==> config.mk <==
export PLATFORM = asap7
export DESIGN_NAME = pe_cam_multi
export DESIGN_NICKNAME = d
export VERILOG_FILES = /design/src/rtl/pe_cam_multi.sv
export SDC_FILE = /design/constraint.sdc
export NUM_CORES = 1
export LEC_CHECK = 0
export BUFFER_PORTS_ARGS = -buffer_cell BUFx2_ASAP7_75t_R
export CAP_MARGIN = 30
export CORE_MARGIN = 1.2
export CORE_UTILIZATION = 50
export CORNER = WC
export CTS_BUF_LIST = BUFx8_ASAP7_75t_R
export CTS_CLUSTER_SIZE = 40
export DETAILED_ROUTE_END_ITERATION = 10
export GPL_TIMING_DRIVEN = 0
export PLACE_DENSITY_LB_ADDON = 0.15
export SYNTH_ARGS = -nofsm -noshare
export SYNTH_HDL_FRONTEND = slang
export SYNTH_SLANG_ARGS = --single-unit
==> constraint.sdc <==
# times in ps, capacitances in fF
create_clock -name clk -period 1920 [get_ports clk]
set_input_delay 288 -clock clk [delete_from_list [all_inputs] [get_ports clk]]
set_output_delay 288 -clock clk [all_outputs]
set_load 0.5 [all_outputs]
==> src/rtl/pe_cam_multi.sv <==
// Registered priority encoder for CAM match lines: drains every set bit of an
// accepted match vector in priority order, one index per beat, with hit/last/count tags.
module pe_cam_multi #(
  parameter int unsigned W       = 64,
  parameter bit          PRI_MSB = 1'b0,
  localparam int unsigned LOG2W  = $clog2(W)
) (
  input  logic             clk,
  input  logic             rst_n,
  input  logic [W-1:0]     in_oht,
  input  logic             in_first,
  input  logic             in_vld,
  output logic             in_rdy,
  output logic [LOG2W-1:0] out_bin,
  output logic             out_hit,
  output logic             out_last,
  output logic [LOG2W:0]   out_cnt,
  output logic             out_vld,
  input  logic             out_rdy
);

  localparam int unsigned CW = LOG2W + 1;

  typedef enum logic [1:0] {
    IDLE = 2'd0,
    LOAD = 2'd1,
    EMIT = 2'd2
  } state_e;

  state_e           state_q, state_d;
  logic [W-1:0]     vec_q, vec_d;
  logic             first_q, first_d;
  logic [LOG2W-1:0] bin_q, bin_d;
  logic             hit_q, hit_d;
  logic             last_q, last_d;
  logic [CW-1:0]    cnt_q, cnt_d;
  logic             vld_q, vld_d;
  logic             rdy_q, rdy_d;

  // Index of the highest-priority set bit; 0 for an empty vector.
  function automatic logic [LOG2W-1:0] enc(input logic [W-1:0] v);
    logic [LOG2W-1:0] idx;
    idx = '0;
    if (PRI_MSB) begin
      for (int i = 0; i < int'(W); i++) begin
        if (v[i]) idx = LOG2W'(i);
      end
    end else begin
      for (int i = int'(W) - 1; i >= 0; i--) begin
        if (v[i]) idx = LOG2W'(i);
      end
    end
    return idx;
  endfunction

  function automatic logic [CW-1:0] popcnt(input logic [W-1:0] v);
    logic [CW-1:0] c;
    c = '0;
    for (int i = 0; i < int'(W); i++) begin
      c = c + CW'(v[i]);
    end
    return c;
  endfunction

  logic [LOG2W-1:0] idx_c;
  logic [W-1:0]     vec_clr_c;
  logic             le1_c;

  // Encode the current residue and strip the encoded bit for the next beat.
  always_comb begin
    idx_c            = enc(vec_q);
    vec_clr_c        = vec_q;
    vec_clr_c[idx_c] = 1'b0;
    le1_c            = ((vec_q & (vec_q - W'(1))) == '0);
  end

  always_comb begin
    state_d = state_q;
    vec_d   = vec_q;
    first_d = first_q;
    bin_d   = bin_q;
    hit_d   = hit_q;
    last_d  = last_q;
    cnt_d   = cnt_q;
    vld_d   = vld_q;
    case (state_q)
      IDLE: begin
        if (in_vld) begin
          vec_d   = in_oht;
          first_d = in_first;
          state_d = LOAD;
        end
      end
      LOAD: begin
        bin_d   = idx_c;
        hit_d   = |vec_q;
        cnt_d   = popcnt(vec_q);
        last_d  = le1_c | first_q;
        vec_d   = vec_clr_c;
        vld_d   = 1'b1;
        state_d = EMIT;
      end
      EMIT: begin
        if (out_rdy) begin
          if (last_q) begin
            vec_d   = '0;
            vld_d   = 1'b0;
            state_d = IDLE;
          end else begin
            bin_d  = idx_c;
            vec_d  = vec_clr_c;
            last_d = (vec_q != '0) && le1_c;
          end
        end
      end
      default: begin
        state_d = IDLE;
        vld_d   = 1'b0;
      end
    endcase
    rdy_d = (state_d == IDLE);
  end

  always_ff @(posedge clk or negedge rst_n) begin
    if (!rst_n) begin
      state_q <= IDLE;
      vec_q   <= '0;
      first_q <= 1'b0;
      bin_q   <= '0;
      hit_q   <= 1'b0;
      last_q  <= 1'b0;
      cnt_q   <= '0;
      vld_q   <= 1'b0;
      rdy_q   <= 1'b1;
    end else begin
      state_q <= state_d;
      vec_q   <= vec_d;
      first_q <= first_d;
      bin_q   <= bin_d;
      hit_q   <= hit_d;
      last_q  <= last_d;
      cnt_q   <= cnt_d;
      vld_q   <= vld_d;
      rdy_q   <= rdy_d;
    end
  end

  assign in_rdy   = rdy_q;
  assign out_bin  = bin_q;
  assign out_hit  = hit_q;
  assign out_last = last_q;
  assign out_cnt  = cnt_q;
  assign out_vld  = vld_q;

endmodule

==> summary.md, run 1 <==
| Metric | Value |
|---|---|
| Outcome | `finished clean` |
| Routed wl M3 | `roughly 1300 um` |
| Setup TNS | `0 ps` |
| TritonCTS clock tree | `done` |
| Area Growth Syn to Fin | `15.3%` |
| Final min period | `between 1500 and 2000 ps` |
| Pins Over Slew Limit | `0` |
| IO Pins | `86` |
| Critical Path Max Stage Delay | `approximately 130 ps` |
| Async S/R FF share, synth | `100%` |
| Setup crit end kind | `flip-flop` |
| Worst-Margin Slew | `around 160 ps` |
| Post-CTS setup buffers | `0` |
| P_leak | `about 1400 nW` |
| Post-cts resize count | `0` |
| Core Region | `201 um^2` |
| Router iterations before antenna repair | `4` |
| Global-route wire length before repair | `4090 um` |
| Hold Vio Cnt, Final | `0` |
| Final Skew | `roughly 5.2 ps` |
| Die Height | `about 17 um` |
| Final wirelength | `roughly 2700 um` |
| Buf+Inv Stages, Crit Path | `7` |
| Crit path cell chain | `INVx1, FAx1, FAx1, INVx1, FAx1, FAx1, FAx1, INVx1, FAx1, INVx1, FAx1, FAx1, NOR2x1, FAx1, INVx1, FAx1, INVx1, FAx1, INVx1, FAx1, NAND2x1, OA21x2` |
| Post-Syn Area per Cell | `about 0.13 um^2` |
| Drt initial violations | `between 150 and 200` |
| Critical path required time | `just under 2000 ps` |
| Fraction of layout cells with a size suffix above 1 | `a little under a third` |
| Unrepaired setup endpoints after global routing | `no` |
| #FFs+latches synth | `84` |
| Startpoint Class | `flip-flop` |
| Vias per cell | `between 7 and 8` |
| Setup WS pre-CTS | `400 ps` |
| Hold Path Class | `reg -> reg` |
| Setup-failing EPs final | `0` |
| N_diodes | `0` |
| Total track usage | `a little under an eighth` |
| Die W | `around 17 um` |
| CTS Sinks | `84` |
| Max H-tree Level | `3` |
| Synth cell types | `42` |
| Die ar. | `around 280 um^2` |
| Share of the clock period used by the worst path | `79.2%` |
| Total CTS buffers | `9` |
| Gate count after technology mapping | `~800` |
| Initial Util | `between 50% and 60%` |
| Hold_buf cts | `0` |
| Final WS setup | `400 ps` |
| Highest clock rate | `approximately 0.66 GHz` |
| Pwr dens | `roughly 1200 nW/um^2` |
| DR WL M4 | `401 um` |
| Main synth FF type | `DFFASRHQNx1` |
| Clk buf depth | `2` |
| Routed Antenna Nets | `0` |
| Critical path fanouts, max | `7` |
| Residual DRC count | `0` |
| Largest net degree at the start of global routing | `35` |
| CP arrival | `approximately 1600 ps` |
| Synth Cell Area | `~100 um^2` |
| Vias in the first global route | `roughly 7500` |
| Max VDD drop | `just over 0.0007 V` |
| CP top delay family | `adder cells` |
| Seq/Total Area, Yosys | `between 30% and 40%` |
| Clk slew on worst S/H paths | `about 25 ps` |
| Critical path class | `reg -> reg` |
| Dpl hpwl | `approximately 2100 um` |
| Final GP Congestion | `between 0.6 and 0.7` |
| Per-cell routed wire length | `between 2 and 2.5 um` |
| Via count | `about 8500` |
| CTS root buf | `BUFx8` |
| Slowest CP cell | `DFFASRHQNx1` |
| Max-cap violations | `0` |
| Max_slew headroom | `about 50%` |
| Row cnt | `52` |
| Worst-skew pair later-pin latency | `approximately 80 ps` |
| Port bufs | `85` |
| Global route total overflow | `0` |
| Total Power | `0.148 mW` |
| Final Net Count | `around 1100` |
| Most frequent cell on the critical path | `FAx1` |
| Syn. warnings | `1` |
| Wl on M2 | `889 um` |
## state kept, by name, indices dropped and copies added, names as in the netlist
name	cells
out_last	1
out_hit	1
state_q	2
vec_q	64
out_bin	6
first_q	1
out_vld	1
out_cnt	7
in_rdy	1
## cell families (layout without fill, tap and decap cells)
family	Yosys count	count (layout)	synth area share [%]
compound gates	269	269	28.3
simple gates	162	162	14.9
buf+inv	232	335	12.6
other cells	1	84	0.0423
flops	84	84	30.8
xor+xnor	11	11	1.71
fa+ha+maj	62	62	11.7
## metrics by stage
stage | std cells | hold WS [ps] | util (%) | cell area (um^2)
2_1_floorplan | 904 | 79.1 | - | 107
3_3_place_gp | 1093 | 82.3 | 57.9 | 116
3_5_place_dp | 1095 | 83.0 | 58.2 | 117
4_1_cts | 1111 | 82.9 | 59.3 | 119
5_1_grt | 1111 | 86.4 | 59.3 | 119
6_report | 1111 | 81.6 | 59.3 | 119
## worst reg2reg max path, stage delays in order, from the launching register on
cell and delay, ps:
DFFASRHQNx1 128, INVx1 48, FAx1 108, FAx1 109, INVx1 33, FAx1 100, FAx1 123, FAx1 110
INVx1 34, FAx1 78, INVx1 29, FAx1 91, FAx1 109, NOR2x1 52, FAx1 41, INVx1 28
FAx1 36, INVx1 27, FAx1 35, INVx1 27, FAx1 79, NAND2x1 30, OA21x2 35
## layout by cell type, fill, tap and decap left out, types with 9 or more instances in the layout
cell / count
AND2x2: 27
AND3x1: 44
AND4x1: 16
AND4x2: 14
AO21x1: 83
AO221x1: 12
AO32x1: 35
AOI21x1: 31
BUFx2: 148
BUFx8: 12
DFFASRHQNx1: 84
FAx1: 55
INVx1: 156
NAND2x1: 29
NOR2x1: 9
OA211x2: 26
OA21x2: 30
OAI21x1: 39
TIEHIx1: 84
## area by class of cell
cell class              count  area (um^2)
plain buffers              77         6.23
clock buffers              11         1.92
clock inverters             5        0.321
fillers                  1263         81.7
inverters                 155         6.78
multi-input cells         504         58.5
flip-flops and latches     84         31.8
well taps                 104         3.03
tie cells                  84         3.67
repair buffers             87         6.87
## layer usage
metal  vias up  global-route usage (%)  part of all wire, %
M6           0                       0                    0
M5           0                    2.92                  3.5
M3         723                    22.9                   48
M4          94                    3.73                   15
M2        4743                    27.3                   33
M7           -                       0                    0
M1        2960                       -                    -
## worst paths after layout
check	from	endpoint	slack, ps	cells past startpoint
hold / removal	out_cnt[6]	out_cnt[6]	82	1
min in group asynchronous	rst_n	vec_q[47]	220	1
max in group asynchronous	rst_n	in_rdy	1583	2
setup reg to reg	vec_q[39]	out_cnt[4]	400	22
setup / recovery	vec_q[39]	out_cnt[4]	400	22
hold reg to reg	out_cnt[6]	out_cnt[6]	82	1
## cell usage after synthesis, types with 2 or more instances
master | instances | area [um^2]
FAx1 | 55 | 11.2
DFFASRHQNx1 | 84 | 31.8
NOR2x1 | 9 | 0.787
AOI21x1 | 31 | 3.62
AO21x1 | 83 | 7.26
NOR3x1 | 2 | 0.321
AND2x2 | 27 | 2.36
AND3x1 | 44 | 3.85
AND4x2 | 14 | 1.63
BUFx2 | 64 | 4.67
AND2x4 | 2 | 0.292
OAI21x1 | 39 | 4.55
AO221x1 | 12 | 1.75
AO22x1 | 5 | 0.656
XNOR2x2 | 5 | 0.802
BUFx5 | 2 | 0.233
INVx1 | 155 | 6.78
OA211x2 | 26 | 3.03
NAND2x1 | 29 | 2.54
BUFx3 | 4 | 0.350
XOR2x2 | 6 | 0.962
OA22x2 | 3 | 0.437
OA21x2 | 30 | 3.06
AND5x1 | 8 | 0.933
OR2x2 | 3 | 0.262
BUFx6f | 4 | 0.583
OR3x1 | 5 | 0.437
MAJx2 | 7 | 0.919
AO32x1 | 35 | 4.08
AND4x1 | 16 | 1.63
## report_power, final
part | internal, mW | switching, mW
registers | 0.0279 | 0.00198
clock network | 0.0158 | 0.0150
logic | 0.0372 | 0.0483
total | 0.0809 | 0.0653
(Power assumes the default switching activity.)
==> run 2: changes to the inputs <==
==> constraint.sdc (replaced) <==
# times in ps, capacitances in fF
create_clock -name clk -period 1340 [get_ports clk]
set_input_delay 201 -clock clk [delete_from_list [all_inputs] [get_ports clk]]
set_output_delay 201 -clock clk [all_outputs]
set_load 0.5 [all_outputs]
==> summary.md, run 2 (synthesis gave the netlist of run 1 again) <==
| Metric | Value |
|---|---|
| Outcome | `complete, but fails checks` |
| Failing checks | `setup timing` |
| Critical path fanouts, max | `2 (-5)` |
| Worst-Margin Slew | `148 ps (-7.95 ps)` |
| Share of the clock period used by the worst path | `110% (+31 points)` |
| Final GP Congestion | `0.630 (-1.6%)` |
| Final WS setup | `-141 ps (-541 ps)` |
| Critical path class | `reg -> reg` |
| Most frequent cell on the critical path | `FAx1` |
| Clk buf depth | `2 (unchanged)` |
| Setup-failing EPs final | `4 (+4)` |
| Die ar. | `282 um^2 (unchanged)` |
| Final min period | `1481 ps (-39.2 ps)` |
| Highest clock rate | `0.675 GHz (+2.6%)` |
| Final Net Count | `1171 (+4.0%)` |
| Vias in the first global route | `7915 (+5.5%)` |
| Pins Over Slew Limit | `0 (unchanged)` |
| Die W | `16.8 um (unchanged)` |
| Commonest non-fill, non-tap cells in the layout | `BUFx2 (183), INVx1 (148), DFFASRHQNx1 (84), TIEHIx1 (84), AO21x1 (83)` |
| Total CTS buffers | `9 (unchanged)` |
| Port bufs | `85 (unchanged)` |
| Row cnt | `52 (unchanged)` |
| Register with the highest flop count | `vec_q` |
| Final Skew | `5.96 ps (+0.758 ps)` |
| Most common cell after layout, fill and taps aside | `BUFx2` |
| Vias per cell | `7.58 (-1.2%)` |
| Non-Filler Instances | `1156 (+4.1%)` |
| Final wirelength | `2890 um (+7.9%)` |
| Die Height | `16.8 um (unchanged)` |
| Pwr dens | `1770 nW/um^2 (+43%)` |
| Placed Area | `117 um^2 (about the same)` |
| Layout Cell Area excl Fill | `123 um^2 (+3.4%)` |
| Fraction of layout cells with a size suffix above 1 | `34.0% (+3.7 points)` |
| Max H-tree Level | `3 (unchanged)` |
| Global-route wire length before repair | `4390 um (+7.2%)` |
| Worst-skew pair later-pin latency | `82 ps (+2 ps)` |
| Hold_buf cts | `0 (unchanged)` |
| Max_slew headroom | `53.8% (+2.5 points)` |
| Router iterations before antenna repair | `4 (unchanged)` |
| CTS Sinks | `84 (unchanged)` |
| Fillers | `1202 (-4.8%)` |
| Critical Path Max Stage Delay | `123 ps (-5 ps)` |
| Max VDD drop | `0.00209 V (+190%)` |
| Startpoint Class | `flip-flop` |
| Max-cap violations | `0 (unchanged)` |
| Core Region | `201 um^2 (unchanged)` |
| Hold Slack | `82.2 ps (+0.564 ps)` |
| Placed cell count | `1095 (unchanged)` |
| Slowest CP cell | `FAx1` |
| Dpl hpwl | `2240 um (+4.3%)` |
| Clk slew on worst S/H paths | `29 ps (+4 ps)` |
| Unrepaired setup endpoints after global routing | `yes` |
| Crit path cell chain | `FAx1, FAx1, FAx1, INVx1, FAx1, INVx1, FAx1, INVx1, FAx1, INVx1, FAx1, FAx1, NOR2x1, FAx1, INVx1, FAx1, INVx1, FAx1, INVx1, FAx1, NAND2x1, OA21x2` |
| Hold Vio Cnt, Final | `0 (unchanged)` |
| Drt initial violations | `284 (+53%)` |
| IO Pins | `86 (unchanged)` |
| Per-cell routed wire length | `2.50 um (+3.7%)` |
| Hold Path Class | `reg -> reg` |
| Setup crit end kind | `flip-flop` |
| Global route total overflow | `0 (unchanged)` |
| P_leak | `1530 nW (+7.1%)` |
| Via count | `8762 (+2.8%)` |
| TritonCTS clock tree | `done` |
| Total track usage | `12.5% (+0.94 points)` |
| Critical path required time | `1393 ps (-577 ps)` |
| R2R setup slack | `-141 ps (-541 ps)` |
| N_diodes | `0 (unchanged)` |
| Initial Util | `51.5% (unchanged)` |
| Residual DRC count | `0 (unchanged)` |
| CP arrival | `1533 ps (-37 ps)` |
| Max reg flops | `64 (unchanged)` |
| Routed Antenna Nets | `0 (unchanged)` |
| Area Growth Syn to Fin | `19.2%` |
| CTS root buf | `BUFx8` |
| Largest net degree at the start of global routing | `38 (+8.6%)` |
[run 2: cell types whose count changed in the layout (fill, tap and decap cells not counted), sizes merged]
cell | before | now
INV | 160 | 161
BUF | 175 | 218
CKINVDC | 0 | 1
[run 2: timing repair]
item / in CTS / in global routing
hold endpoints to repair: 0 / 0
resized for setup: 7 / 3
setup endpoints to repair: 5 / 6
cloned: 0 / 0
setup buffers: 23 / 22
pin swaps: 16 / 7
[run 2: cell type report]
cell class / instances / area [um^2] / area share (%)
Inverter: 155 / 6.91 / 5.61
Multi-Input combinational cell: 504 / 58.5 / 47.5
Tap cell: 104 / 3.03 / 2.46
Sequential cell: 84 / 31.8 / 25.8
Clock buffer: 9 / 1.57 / 1.28
Clock inverter: 7 / 0.919 / 0.745
Buffer: 77 / 6.39 / 5.18
Tie cell: 84 / 3.67 / 2.98
Timing Repair Buffer: 132 / 10.4 / 8.41
[run 2: layer usage]
layer	wire length (um)	part of all wire, %	track usage, %	vias up
M2	917	32	28.4	4860
M3	1460	50	26.1	766
M7	0	0	0	-
M1	-	-	-	3047
M5	90	3.1	3.10	4
M6	1	0.035	0	0
M4	426	15	3.48	85
[run 2: worst max-delay path: cells and delay by family (launching register included)]
kind,cells,cell delay (ps)
compound gates,1,36
fa+ha+maj,12,1006
buf+inv,7,218
flops,1,110
simple gates,2,78
[run 2: through the flow]
step / util (%) / power, mW / setup TNS, ps / worst slack [ps]
6_report: 61.3 / 0.218 / -395 / -141
5_1_grt: 61.3 / 0.228 / -704 / -212
4_1_cts: 60.4 / 0.217 / -502 / -167
3_5_place_dp: 58.2 / 0.170 / -586 / -190
3_3_place_gp: 57.9 / 0.168 / -552 / -177
2_1_floorplan: - / 0.153 / -31.3 / -25.6
[run 2: worst paths after layout]
path | start | endpoint | cells past startpoint
worst max-delay path | vec_q[49] | out_cnt[4] | 22
worst min-delay path | out_cnt[6] | out_cnt[6] | 1
worst max register to register | vec_q[49] | out_cnt[4] | 22
worst min register to register | out_cnt[6] | out_cnt[6] | 1
max in group asynchronous | rst_n | in_rdy | 2
min in group asynchronous | rst_n | vec_q[49] | 1
[run 2: power by group]
part / total (mW) / internal (mW) / switching (mW)
Clock: 0.0454 / 0.0205 / 0.0248
Sequential: 0.0411 / 0.0399 / 0.00103
Combinational: 0.132 / 0.0564 / 0.0741
==> run 3: changes to the inputs <==
--- a/config.mk
+++ b/config.mk
@@ -7,12 +7,15 @@
 export LEC_CHECK = 0
 export BUFFER_PORTS_ARGS = -buffer_cell BUFx2_ASAP7_75t_R
 export CAP_MARGIN = 30
+export CELL_PAD_IN_SITES_DETAIL_PLACEMENT = 1
+export CELL_PAD_IN_SITES_GLOBAL_PLACEMENT = 1
 export CORE_MARGIN = 1.2
-export CORE_UTILIZATION = 50
+export CORE_UTILIZATION = 44
 export CORNER = WC
 export CTS_BUF_LIST = BUFx8_ASAP7_75t_R
 export CTS_CLUSTER_SIZE = 40
 export DETAILED_ROUTE_END_ITERATION = 10
+export GPL_ROUTABILITY_DRIVEN = 0
 export GPL_TIMING_DRIVEN = 0
 export PLACE_DENSITY_LB_ADDON = 0.15
 export SYNTH_ARGS = -nofsm -noshare
==> summary.md, run 3 (synthesis gave the netlist of run 1 again) <==
| Metric | Value |
|---|---|
| Die Height | `17.7 um (+5.7%)` |
| Layout Cell Area excl Fill | `121 um^2 (-1.8%)` |
| Final WS setup | `-147 ps (-6.57 ps)` |
| Clk buf depth | `2 (unchanged)` |
| Share of the clock period used by the worst path | `111% (+0.49 points)` |
| Row cnt | `56 (+7.7%)` |
| Startpoint Class | `flip-flop` |
| Non-Filler Instances | `1140 (-1.4%)` |
| Sw Ratio | `45.5% (-0.29 points)` |
| P_leak | `1470 nW (-3.7%)` |
| Placed cell count | `1103 (+0.73%)` |
| Register-to-Register Path Depth | `23 (+4.5%)` |
| Failing checks | `setup timing` |
| Core Region | `231 um^2 (+15%)` |
| CTS Sinks | `84 (unchanged)` |
| Final Skew | `6.59 ps (+0.624 ps)` |
| Setup crit end kind | `flip-flop` |
| Via count | `8605 (-1.8%)` |
| CP arrival | `1537 ps (+3 ps)` |
| Clock power frac | `19.7% (-1.1 points)` |
| Hold Slack | `82.6 ps (+0.381 ps)` |
| Critical path required time | `1390 ps (-3 ps)` |
| Fraction of layout cells with a size suffix above 1 | `32.3% (-1.7 points)` |
| Global-route wire length before repair | `4500 um (+2.7%)` |
| Router iterations before antenna repair | `4 (unchanged)` |
| Area Growth Syn to Fin | `17.1%` |
| Setup-failing EPs final | `5 (+1)` |
| CP top delay family | `adder cells` |
| Clk slew on worst S/H paths | `26 ps (-3 ps)` |
| Global route total overflow | `0 (unchanged)` |
| Die ar. | `314 um^2 (+12%)` |
| Highest clock rate | `0.672 GHz (-0.44%)` |
| Commonest non-fill, non-tap cells in the layout | `BUFx2 (166), INVx1 (151), DFFASRHQNx1 (84), TIEHIx1 (84), AO21x1 (83)` |
| Largest net degree at the start of global routing | `33 (-13%)` |
| Register with the highest flop count | `vec_q` |
| Buf+Inv Stages, Crit Path | `8 (+1)` |
| Vias in the first global route | `7796 (-1.5%)` |
| Critical path class | `reg -> reg` |
| Die W | `17.7 um (+5.7%)` |
| Final min period | `1487 ps (+6.57 ps)` |
| Residual DRC count | `0 (unchanged)` |
| Crit. path cell count | `23 (+4.5%)` |
| Routed Antenna Nets | `0 (unchanged)` |
| Critical Path Max Stage Delay | `138 ps (+15 ps)` |
| Hold Vio Cnt, Final | `0 (unchanged)` |
| Pins Over Slew Limit | `0 (unchanged)` |
| Worst-skew pair later-pin latency | `81 ps (about the same)` |
| CTS root buf | `BUFx8` |
| Slowest CP cell | `DFFASRHQNx1` |
| Final Core Density | `52.4% (-8.9 points)` |
| Final wirelength | `3010 um (+4.1%)` |
| Max-cap violations | `0 (unchanged)` |
| Setup WS pre-CTS | `-213 ps (-23.7 ps)` |
| Comb pwr share | `60.4% (about the same)` |
| Hold Crit Depth | `1 (unchanged)` |
| Initial Util | `44.7% (-6.7 points)` |
| Max reg flops | `64 (unchanged)` |
| Final Net Count | `1147 (-2.0%)` |
| Fillers | `1732 (+44%)` |
| Flop pwr share | `19.9% (+1.1 points)` |
| Total track usage | `11.4% (-1.1 points)` |
| Drt initial violations | `199 (-30%)` |
| Hold_buf cts | `0 (unchanged)` |
| Setup TNS | `-495 ps (-99.2 ps)` |
| IO Pins | `86 (unchanged)` |
| Vias per cell | `7.55 (-0.41%)` |
| Pwr dens | `1770 nW/um^2 (about the same)` |
| Max_slew headroom | `50.5% (-3.3 points)` |
| N_diodes | `0 (unchanged)` |
| Port bufs | `85 (unchanged)` |
| Unrepaired setup endpoints after global routing | `yes` |
| Switching pwr | `0.0977 mW (-2.3%)` |
| Placed Area | `117 um^2 (+0.20%)` |
| Hold Path Class | `reg -> reg` |
| Max VDD drop | `0.00102 V (-51%)` |
| Dpl hpwl | `2430 um (+8.5%)` |
| Per-cell routed wire length | `2.64 um (+5.6%)` |
| Most common cell after layout, fill and taps aside | `BUFx2` |
| Max H-tree Level | `3 (unchanged)` |
| Outcome | `complete, but fails checks` |
| Critical path fanouts, max | `8 (+6)` |
| Total Power | `0.215 mW (-1.7%)` |
| Crit path cell chain | `FAx1, INVx1, FAx1, INVx1, FAx1, FAx1, FAx1, INVx1, FAx1, INVx1, FAx1, FAx1, BUFx3, NOR2x2, FAx1, INVx1, FAx1, INVx1, FAx1, INVx1, FAx1, NAND2x1, OA21x2` |
| Total CTS buffers | `9 (unchanged)` |
| Int Power | `0.116 mW (-1.1%)` |
| TritonCTS clock tree | `done` |
| Most frequent cell on the critical path | `FAx1` |
| Worst-Margin Slew | `158 ps (+10.7 ps)` |
-- run 3: cell types whose count changed in the layout (fill, tap and decap cells not counted), sizes merged --
| cell | change |
|---|---|
| BUF | -24 |
| CKINVDC | -1 |
| INV | +1 |
-- run 3: power by group through the flow --
stage / Clock, mW / Sequential (mW) / Combinational, mW
2_1_floorplan: 0 / 0.0435 / 0.109
5_1_grt: 0.0447 / 0.0429 / 0.137
3_5_place_dp: 0 / 0.0440 / 0.126
4_1_cts: 0.0426 / 0.0430 / 0.130
3_3_place_gp: 0 / 0.0441 / 0.123
6_report: 0.0423 / 0.0428 / 0.130
-- run 3: final timing paths --
| path | endpoint | slack, ps | start |
|---|---|---|---|
| setup / recovery | out_cnt[4] | -147 | vec_q[29] |
| hold / removal | out_cnt[6] | 83 | out_cnt[6] |
| setup reg to reg | out_cnt[4] | -147 | vec_q[29] |
| hold reg to reg | out_cnt[6] | 83 | out_cnt[6] |
| max in group asynchronous | in_rdy | 1047 | rst_n |
| min in group asynchronous | out_bin[0] | 133 | rst_n |
-- run 3: final cells by class --
| type | count | area, um^2 | area share [%] |
|---|---|---|---|
| multi-input combinational | 504 | 58.6 | 48.4 |
| sequential | 84 | 31.8 | 26.3 |
| timing repair buffer | 108 | 8.43 | 6.96 |
| inverter | 155 | 6.88 | 5.68 |
| buffer | 77 | 6.30 | 5.20 |
| tie | 84 | 3.67 | 3.04 |
| tap | 112 | 3.27 | 2.70 |
| clock buffer | 9 | 1.57 | 1.30 |
| clock inverter | 7 | 0.525 | 0.434 |
-- run 3: metal layers --
metal | wire, um | track usage [%] | vias up
M1 | - | - | 2998
M3 | 1550 | 23.9 | 571
M5 | 85 | 2.73 | 2
M6 | 3 | 0 | 0
M2 | 1080 | 26.4 | 4959
M7 | 0 | 0 | -
M4 | 291 | 2.36 | 75
-- run 3: repair_timing --
item                       CTS  global route
resized for setup            5             0
setup endpoints to repair    6             6
setup buffers               12             9
pin swaps                   16             7
